[src/rtl/afifo_pkg.sv]
// Shared types and default constants for the FIFO write-side arbiter.
// Optional feature macro: AFIFO_ARB_LOCK_EN (burst lock, see afifo_wr_arb.sv).
package afifo_pkg;

   // Default values for the arbiter parameters.
   localparam int DEF_NUM_REQ    = 4;
   localparam int DEF_DATA_WIDTH = 32;
   localparam int DEF_MAX_BURST  = 8;

   // Arbiter FSM: IDLE arbitrates, GRANT streams beats from the owner.
   typedef enum logic {
      IDLE  = 1'b0,
      GRANT = 1'b1
   } arb_state_t;

endpackage : afifo_pkg

[src/rtl/afifo_rr_pick.sv]
// Combinational round-robin picker: returns the first valid requester
// strictly after rr_ptr, wrapping from NUM_REQ-1 back to 0.
module afifo_rr_pick
   import afifo_pkg::*;
#(
   parameter int NUM_REQ = DEF_NUM_REQ,
   parameter int IDX_W   = $clog2(NUM_REQ)
) (
   input  logic [NUM_REQ-1:0] req_valid,
   input  logic [IDX_W-1:0]   rr_ptr,
   output logic [IDX_W-1:0]   pick,
   output logic               any_valid
);

   // One extra bit so rr_ptr + 1 + offset never overflows before wrapping.
   localparam logic [IDX_W:0] N_W = (IDX_W+1)'(NUM_REQ);

   logic [IDX_W:0]     start_raw;
   logic [IDX_W:0]     start;
   logic [NUM_REQ-1:0] rot;
   logic [IDX_W-1:0]   cand [NUM_REQ];

   // Search begins at the requester right after the last owner.
   assign start_raw = {1'b0, rr_ptr} + (IDX_W+1)'(1);
   assign start     = (start_raw >= N_W) ? (start_raw - N_W) : start_raw;

   // Rotate the valids so bit 0 of rot is the highest-priority requester.
   assign rot = NUM_REQ'({req_valid, req_valid} >> start);

   // Absolute requester index for each rotated position.
   generate
      for (genvar gi = 0; gi < NUM_REQ; gi++) begin : g_cand
         logic [IDX_W:0] sum;
         assign sum      = start + (IDX_W+1)'(gi);
         assign cand[gi] = IDX_W'((sum >= N_W) ? (sum - N_W) : sum);
      end
   endgenerate

   // Priority encode: the lowest rotated position that is valid wins.
   always_comb begin
      pick = '0;
      for (int k = NUM_REQ - 1; k >= 0; k--) begin
         if (rot[k]) begin
            pick = cand[k];
         end
      end
   end

   assign any_valid = |req_valid;

endmodule : afifo_rr_pick

[src/rtl/afifo_wr_arb.sv]
// Round-robin arbiter feeding N requesters into one async-FIFO write port.
// Beats pass through combinationally (zero latency) while a grant is held.
// Optional feature macro: AFIFO_ARB_LOCK_EN -- when defined, a grant holds
// for up to MAX_BURST consecutive beats; otherwise each beat releases.
module afifo_wr_arb
   import afifo_pkg::*;
#(
   parameter int NUM_REQ    = DEF_NUM_REQ,
   parameter int DATA_WIDTH = DEF_DATA_WIDTH,
   parameter int MAX_BURST  = DEF_MAX_BURST
) (
   input  logic                          wclk,
   input  logic                          wrst,
   input  logic [NUM_REQ-1:0]            req_valid,
   input  logic [NUM_REQ*DATA_WIDTH-1:0] req_data,
   output logic [NUM_REQ-1:0]            req_ready,
   input  logic                          wfull,
   output logic                          winc,
   output logic [DATA_WIDTH-1:0]         wdata,
   output logic [$clog2(NUM_REQ)-1:0]    gnt_id,
   output logic                          busy
);

   localparam int             IDX_W    = $clog2(NUM_REQ);
   localparam logic [IDX_W-1:0] RR_RESET = IDX_W'(NUM_REQ - 1);

   // Parameter sanity checks at elaboration.
   if (NUM_REQ < 2 || NUM_REQ > 16) begin : g_bad_num_req
      $error("afifo_wr_arb: NUM_REQ must be in 2..16");
   end
   if (MAX_BURST < 1 || MAX_BURST > 256) begin : g_bad_max_burst
      $error("afifo_wr_arb: MAX_BURST must be in 1..256");
   end

   arb_state_t        state_reg, state_next;
   logic [IDX_W-1:0]  gnt_id_reg, gnt_id_next;
   logic [IDX_W-1:0]  rr_ptr_reg, rr_ptr_next;
   logic [IDX_W-1:0]  pick_idx;
   logic              any_valid;
   logic              owner_valid;
   logic              ready_en;
   logic [DATA_WIDTH-1:0] data_arr [NUM_REQ];

`ifdef AFIFO_ARB_LOCK_EN
   localparam int               CNT_W    = $clog2(MAX_BURST + 1);
   localparam logic [CNT_W-1:0] CNT_LAST = CNT_W'(MAX_BURST - 1);
   logic [CNT_W-1:0] beat_cnt_reg, beat_cnt_next;
`endif

   // Split the flat data bus into one word per requester.
   generate
      for (genvar gi = 0; gi < NUM_REQ; gi++) begin : g_data
         assign data_arr[gi] = req_data[gi*DATA_WIDTH +: DATA_WIDTH];
      end
   endgenerate

   afifo_rr_pick #(
      .NUM_REQ (NUM_REQ),
      .IDX_W   (IDX_W)
   ) u_pick (
      .req_valid (req_valid),
      .rr_ptr    (rr_ptr_reg),
      .pick      (pick_idx),
      .any_valid (any_valid)
   );

   assign owner_valid = req_valid[gnt_id_reg];

   // State register plus grant bookkeeping; reset aborts any grant at once.
   always_ff @(posedge wclk) begin
      if (wrst) begin
         state_reg    <= IDLE;
         gnt_id_reg   <= '0;
         rr_ptr_reg   <= RR_RESET;
`ifdef AFIFO_ARB_LOCK_EN
         beat_cnt_reg <= '0;
`endif
      end else begin
         state_reg    <= state_next;
         gnt_id_reg   <= gnt_id_next;
         rr_ptr_reg   <= rr_ptr_next;
`ifdef AFIFO_ARB_LOCK_EN
         beat_cnt_reg <= beat_cnt_next;
`endif
      end
   end

   // Next-state logic: arbitrate in IDLE, release on drop or end of burst.
   always_comb begin
      state_next  = state_reg;
      gnt_id_next = gnt_id_reg;
      rr_ptr_next = rr_ptr_reg;
`ifdef AFIFO_ARB_LOCK_EN
      beat_cnt_next = beat_cnt_reg;
`endif
      case (state_reg)
         IDLE: begin
            if (any_valid) begin
               gnt_id_next = pick_idx;
               state_next  = GRANT;
`ifdef AFIFO_ARB_LOCK_EN
               beat_cnt_next = '0;
`endif
            end
         end
         GRANT: begin
            if (!owner_valid) begin
               // Owner went away: hand priority on past it.
               state_next  = IDLE;
               rr_ptr_next = gnt_id_reg;
`ifdef AFIFO_ARB_LOCK_EN
               beat_cnt_next = '0;
`endif
            end else if (!wfull) begin
               // A beat transfers this cycle.
`ifdef AFIFO_ARB_LOCK_EN
               if (beat_cnt_reg == CNT_LAST) begin
                  state_next    = IDLE;
                  rr_ptr_next   = gnt_id_reg;
                  beat_cnt_next = '0;
               end else begin
                  beat_cnt_next = beat_cnt_reg + CNT_W'(1);
               end
`else
               state_next  = IDLE;
               rr_ptr_next = gnt_id_reg;
`endif
            end
            // wfull with owner valid: stall, keep grant and count.
         end
         default: begin
            state_next = IDLE;
         end
      endcase
   end

   // Outputs: forced inactive while reset is asserted.
   always_comb begin
      busy     = (state_reg == GRANT) && !wrst;
      ready_en = busy && !wfull;
      winc     = ready_en && owner_valid;
      wdata    = data_arr[gnt_id_reg];
      gnt_id   = gnt_id_reg;
   end

   generate
      for (genvar gi = 0; gi < NUM_REQ; gi++) begin : g_ready
         assign req_ready[gi] = ready_en && (gnt_id_reg == IDX_W'(gi));
      end
   endgenerate

endmodule : afifo_wr_arb

[config.mk]
export PLATFORM = asap7
export DESIGN_NAME = afifo_wr_arb
export DESIGN_NICKNAME = d
export VERILOG_FILES = /design/src/rtl/afifo_pkg.sv /design/src/rtl/afifo_rr_pick.sv /design/src/rtl/afifo_wr_arb.sv
export SDC_FILE = /design/constraint.sdc
export NUM_CORES = 1
export LEC_CHECK = 0
export BUFFER_PORTS_ARGS = -buffer_cell BUFx2_ASAP7_75t_R
export CAP_MARGIN = 5
export CORE_ASPECT_RATIO = 0.9
export CORE_MARGIN = 1.2
export CORE_UTILIZATION = 37
export CORNER = BC
export CTS_BUF_LIST = BUFx8_ASAP7_75t_R
export CTS_CLUSTER_SIZE = 10
export DETAILED_ROUTE_END_ITERATION = 8
export PLACE_DENSITY = 0.8
export SYNTH_ARGS = -nofsm -noshare
export SYNTH_HDL_FRONTEND = slang
export SYNTH_SLANG_ARGS = --single-unit
export TNS_END_PERCENT = 100
[constraint.sdc]
# times in ps, capacitances in fF
create_clock -name wclk -period 160 [get_ports wclk]
set_input_delay 16 -clock wclk [delete_from_list [all_inputs] [get_ports wclk]]
set_output_delay 16 -clock wclk [all_outputs]
set_load 2 [all_outputs]
==> run_results.csv, run 1 <==
group,metric,value,unit
synth,synth_cells,276,
pwr,switching_share,0.3374,
drt,drc,0,
clocking,cts_buffers,3,
pwr,clockPowerShare,0.134,
timing,period_needed,204.1,ps
die,rows,28,
worst_setup_path,end_kind,"primary output",
grt,grt_overflow_total,0,
timing,skew,0.3611,ps
drt,drt_iter0_markers,68,
clocking,clock_sinks,5,
die,io_pins,175,
synth,synth_nets,411,
timing,setup_tns,-1496,ps
worst_setup_path,crit_type,"reg2out",
timing,slew_violations,0,
layout,n_antenna_cell,0,
worst_setup_path,path_max_fanout,6,
clocking,cts_tree,"done",
synth,yosysSeqAreaShare,0.05718,
clocking,cts.htree.levels,1,
pwr,p_switching,0.2735,mW
pwr,p_seq_frac,0.076,
timing,fmax,4.900,GHz
worst_setup_path,cp-start-kind,"register",
place,gp_congestion,0.5606,
layout,syn_to_final_growth,68.56,%
synth,async_reset_ff_frac,0,
drt,ant_nets,0,
pwr,internal_power,0.5371,mW
pwr,powerDensity,18860,nW/um^2
die,core_area,65.73,sq um
grt,grt_util_m3,0.1842,
die,dieHeight,10.28,microns
clocking,clkTransAtPathRegs,7,ps
pwr,ir_drop,3.892,mV
grt,top_usage_layer,"M2",
synth,yosys_warnings,1,
timing,worst_pin_slew,49.81,ps
grt,grt_util_m2,0.2023,
die,fp.dieW,11.15,microns
drt,wirelength,996,microns
layout,layout_commonest_cell,"BUFx2",
clocking,cts_hold_buf,0,
layout,utilization,0.6539,
layout,multi_input_area,22.63,sq um
synth,ys_types,23,
grt,use_m4,0.02739,
timing,setup_viol,41,
layout,instances_no_fill,509,
die,start_util,0.3880,
status,failed_checks,"negative setup slack",
layout,nFillCells,406,
grt,grt.total_usage,0.09790,
drt,drt_pass1_iterations,3,
synth,syn_area,25.50,sq um
synth,synth_area_leaders,"AND2x2 (24%), AO21x1 (23%), OA21x2 (13%)",
timing,postLayoutSetupSlackWorst,-44.06,ps
synth,synth.largest_area_cell,"AND2x2",
timing,relSlewSlack,0.8443,
place,dp_hpwl,783.4,microns
drt,routed-via-count,3271,
pwr,p_comb_frac,0.790,
place,dp.cells,496,
place,place_ws,-15.04,ps
flow_run,max-cap-violations,0,
timing,timing.hold.ws,1.659,ps
clocking,cts_buffer_depth,2,
worst_hold_path,hold_path_class,"in2reg",
clocking,root_buffer,"BUFx8",
layout,regArea,1.473,sq um
drt,vias_per_cell,6.426,
grt,grt_pass1_wl,1474,microns
synth,synth_seq_cells,5,
timing,grt_setup_unrepaired,"yes",
worst_setup_path,crit_arrival,188,ps
place,placed_area,39.51,sq um
layout,layout_common_cells,"BUFx2 (163), AO21x1 (66), AND2x2 (52)",
drt,wl_per_cell,1.957,microns
pwr,p_leak,33.08,nW
synth,synth_top_area_frac,0.2367,
place,numPortBuffers,174,
pwr,total_power,0.8107,mW
timing,finalHoldViolCount,0,
layout,fin_nets,589,
worst_setup_path,worstPathRequired,144,ps
timing,period_share,1.275,
grt,grt_max_degree,34,
die,die_area,114.6,sq um
grt,grt_pass1_vias,3149,
layout,fin_area,42.98,sq um
layout,layout-drive-gt1-share,0.7704,
status,status,"finished, violations left",
synth,yosys_most_used_dff,"DFFHQNx1",
clocking,clk_latency,31,ps
synth,postSynthAreaPerCell,0.09239,sq um
-- kinds of logic (layout without fill, tap and decap cells) --
| kind of cell | Yosys count | count (layout) | synth area share |
|---|---|---|---|
| AND/OR/NAND/NOR | 124 | 124 | 0.4322 |
| AO/OA/AOI/OAI | 111 | 111 | 0.4157 |
| buffers and inverters | 36 | 213 | 0.09491 |
| flip-flops | 5 | 5 | 0.05718 |
-- per-layer routing --
layer | share of wire | routed length, microns
M2 | 0.33 | 328
M3 | 0.42 | 417
M4 | 0.14 | 135
M5 | 0.11 | 114
M6 | 0 | 0
M7 | 0 | 0
-- area by class of cell --
class | instances | share of cell area
clock buffer | 3 | 0.01221
multi-input combinational | 235 | 0.5265
inverter | 11 | 0.01221
clock inverter | 1 | 0.001018
timing repair buffer | 198 | 0.3758
sequential | 5 | 0.03426
tap | 56 | 0.03799
-- cells in the mapped netlist (3+ instances only) --
library cell	n
NAND2x1	5
AND3x1	3
NOR2x1	4
AO21x2	3
AO21x1	67
BUFx2	22
OA211x2	3
OA21x2	33
OR5x1	3
DFFHQNx1	5
OR2x2	35
INVx1	10
AND2x2	69
-- critical path, stage by stage, from the launching register on --
cell	delay, ps
DFFHQNx2	42
BUFx6f	19
BUFx6f	13
AND2x4	12
AO21x2	18
BUFx3	13
OA211x2	22
BUFx3	15
-- power groups by stage --
stage | Clock (mW) | Combinational, mW | Sequential [mW]
finish | 0.109 | 0.640 | 0.0616
global placement | 0 | 0.564 | 0.0638
global route | 0.113 | 0.664 | 0.0619
detailed placement | 0 | 0.570 | 0.0642
CTS | 0.110 | 0.612 | 0.0615
floorplan | 0 | 0.395 | 0.0633
-- what timing repair did --
item,in CTS,in global routing
resized for setup,26,28
cloned,4,2
setup buffers,4,0
endpoints found under the setup margin,41,41
pin swaps,2,9
-- final timing paths --
| kind | from | to | slack [ps] | cells after the start |
|---|---|---|---|---|
| worst min-delay path | wrst | state_reg$_SDFF_PP0_ | 2 | 2 |
| worst max-delay path | gnt_id[1]$_SDFFE_PP0P_ | winc | -44 | 7 |
| worst min register to register | rr_ptr_reg[0]$_SDFFE_PP1P_ | rr_ptr_reg[0]$_SDFFE_PP1P_ | 60 | 2 |
| worst max register to register | gnt_id[1]$_SDFFE_PP0P_ | rr_ptr_reg[0]$_SDFFE_PP1P_ | -16 | 7 |
Power figures use the tool's default switching activity.
==> inputs of run 2 (changes only) <==
--- a/config.mk
+++ b/config.mk
@@ -17,5 +17,7 @@
 export PLACE_DENSITY = 0.8
 export SYNTH_ARGS = -nofsm -noshare
 export SYNTH_HDL_FRONTEND = slang
+export SYNTH_HIERARCHICAL = 1
+export SYNTH_MINIMUM_KEEP_SIZE = 0
 export SYNTH_SLANG_ARGS = --single-unit
 export TNS_END_PERCENT = 100
==> run 2 against run 1 <==
The flow still finishes with violations (negative setup slack); combinational power shrank 5.6%; first-iteration DRC count grew 12%; critical path type unchanged; die area shrank 1.3%; largest power group unchanged; sequential share of layout area grew 0.21 points; highest routed layer unchanged.
==> run_results.csv, run 2 <==
group,metric,value,unit
worst_setup_path,crit_arrival,192,ps
grt,grt.total_usage,0.09058,
synth,synth_seq_cells,5,
place,dp_hpwl,752.7,microns
die,core_area,64.91,sq um
clocking,cts_buffers,3,
synth,ys_types,23,
layout,layout-drive-gt1-share,0.7703,
timing,worst_pin_slew,45.92,ps
drt,wl_per_cell,1.760,microns
synth,synth_area_leaders,"AND2x2 (24%), AO21x1 (23%), OA21x2 (13%)",
place,dp.cells,493,
layout,syn_to_final_growth,61.66,%
die,rows,28,
layout,regArea,1.473,sq um
layout,multi_input_area,21.42,sq um
drt,wirelength,880,microns
timing,fmax,4.798,GHz
worst_setup_path,worstPathRequired,144,ps
timing,relSlewSlack,0.8565,
clocking,clkTransAtPathRegs,7,ps
grt,grt_pass1_vias,2913,
layout,layout_commonest_cell,"BUFx2",
synth,yosys_warnings,33,
worst_setup_path,end_kind,"primary output",
grt,grt_overflow_total,0,
synth,synth_nets,408,
clocking,cts_tree,"done",
timing,timing.hold.ws,5.788,ps
clocking,cts.htree.levels,1,
pwr,total_power,0.7767,mW
drt,drc,0,
worst_setup_path,path_max_fanout,4,
worst_setup_path,crit_type,"reg2out",
timing,grt_setup_unrepaired,"yes",
layout,n_antenna_cell,0,
timing,slew_violations,0,
timing,period_share,1.303,
clocking,clock_sinks,5,
synth,syn_area,25.06,sq um
pwr,ir_drop,4.500,mV
worst_setup_path,reg2reg_slack,-15,ps
timing,setup_viol,41,
timing,period_needed,208.4,ps
place,gp_congestion,0.5565,
layout,nFillCells,389,
layout,layout_common_cells,"BUFx2 (168), AO21x1 (67), AND2x2 (66)",
drt,drt_iter0_markers,76,
pwr,p_leak,29.83,nW
synth,postSynthAreaPerCell,0.09181,sq um
clocking,cts_hold_buf,0,
clocking,root_buffer,"BUFx8",
drt,routed-via-count,3025,
worst_hold_path,hold_path_class,"in2reg",
drt,drt_pass1_iterations,4,
layout,instances_no_fill,500,
synth,synth.largest_area_cell,"AND2x2",
synth,synth_top_area_frac,0.2408,
clocking,cts_buffer_depth,2,
layout,fin_nets,580,
timing,skew,0.4484,ps
pwr,powerDensity,19170,nW/um^2
timing,finalHoldViolCount,0,
synth,yosysSeqAreaShare,0.05817,
drt,ant_nets,0,
die,die_area,113.1,sq um
timing,postLayoutSetupSlackWorst,-48.43,ps
grt,grt_max_degree,34,
die,dieHeight,10.21,microns
synth,synth_most_common_cell,"AND2x2",
flow_run,max-cap-violations,0,
timing,setup_tns,-1668,ps
grt,grt_pass1_wl,1342,microns
clocking,clk_latency,31,ps
synth,async_reset_ff_frac,0,
die,fp.dieW,11.08,microns
synth,synth_cells,273,
die,io_pins,175,
die,start_util,0.3861,
place,numPortBuffers,174,
synth,yosys_most_used_dff,"DFFHQNx1",
worst_setup_path,cp-start-kind,"register",
status,failed_checks,"negative setup slack",
drt,vias_per_cell,6.050,
status,status,"finished, violations left",
synth,synth_common_cells,"AND2x2 (69), AO21x1 (67), OR2x2 (36)",
## run 2: worst paths after layout
check,from,end,cells past startpoint
worst max-delay path,gnt_id[0]$_SDFFE_PP0P_,winc,6
worst min-delay path,wrst,rr_ptr_reg[0]$_SDFFE_PP1P_,2
worst max register to register,gnt_id[0]$_SDFFE_PP0P_,rr_ptr_reg[1]$_SDFFE_PP1P_,6
worst min register to register,rr_ptr_reg[0]$_SDFFE_PP1P_,rr_ptr_reg[0]$_SDFFE_PP1P_,2
## run 2: kinds of logic after synthesis
kind of cell	after synthesis	share of synthesized area
AND/OR/NAND/NOR	120	0.4258
AO/OA/AOI/OAI	111	0.4218
buffers and inverters	37	0.09424
flip-flops	5	0.05817
## run 2: cell type report
type                            count  area share
Multi-Input combinational cell    231      0.5286
Inverter                           15     0.01655
Sequential cell                     5     0.03634
Timing Repair Buffer              189      0.3642
Tap cell                           56     0.04030
Clock inverter                      1    0.001080
Clock buffer                        3     0.01295
## run 2: through the flow
| stage | utilization | worst slack (ps) | area (sq um) |
|---|---|---|---|
| finish | 0.6242 | -48.43 | 40.52 |
| global route | 0.6242 | -53.01 | 40.52 |
| CTS | 0.6206 | -44.89 | 40.28 |
| detailed placement | 0.5995 | -19.87 | 38.91 |
| global placement | 0.5995 | -18.09 | 38.91 |
| floorplan | - | -0.4702 | 25.06 |
## run 2: repair_timing
item / CTS / global route
pin swaps: 9 / 1
cloned: 0 / 0
endpoints found under the setup margin: 41 / 42
setup buffers: 2 / 1
resized for setup: 20 / 3
## run 2: critical path, cell delays in order (launching register included)
cell	delay [ps]
DFFHQNx2	53
BUFx6f	20
AND2x4	14
AO21x1	17
OR2x2	17
OA211x2	25
BUFx3	15
## run 2: per-layer routing
metal / wire, microns / GRT usage / part of all wire
M7: 0 / 0 / 0
M6: 0 / 0 / 0
M5: 122 / 0.05941 / 0.14
M4: 112 / 0.03216 / 0.13
M3: 348 / 0.1663 / 0.40
M2: 295 / 0.1871 / 0.34
## run 2: power breakdown
part / switching (mW) / internal (mW) / total, mW / leakage (nW)
registers: 0.00756 / 0.0565 / 0.0640 / 0.784
logic: 0.232 / 0.372 / 0.604 / 28.6
clock network: 0.0233 / 0.0857 / 0.109 / 0.473
total: 0.263 / 0.514 / 0.777 / 29.8
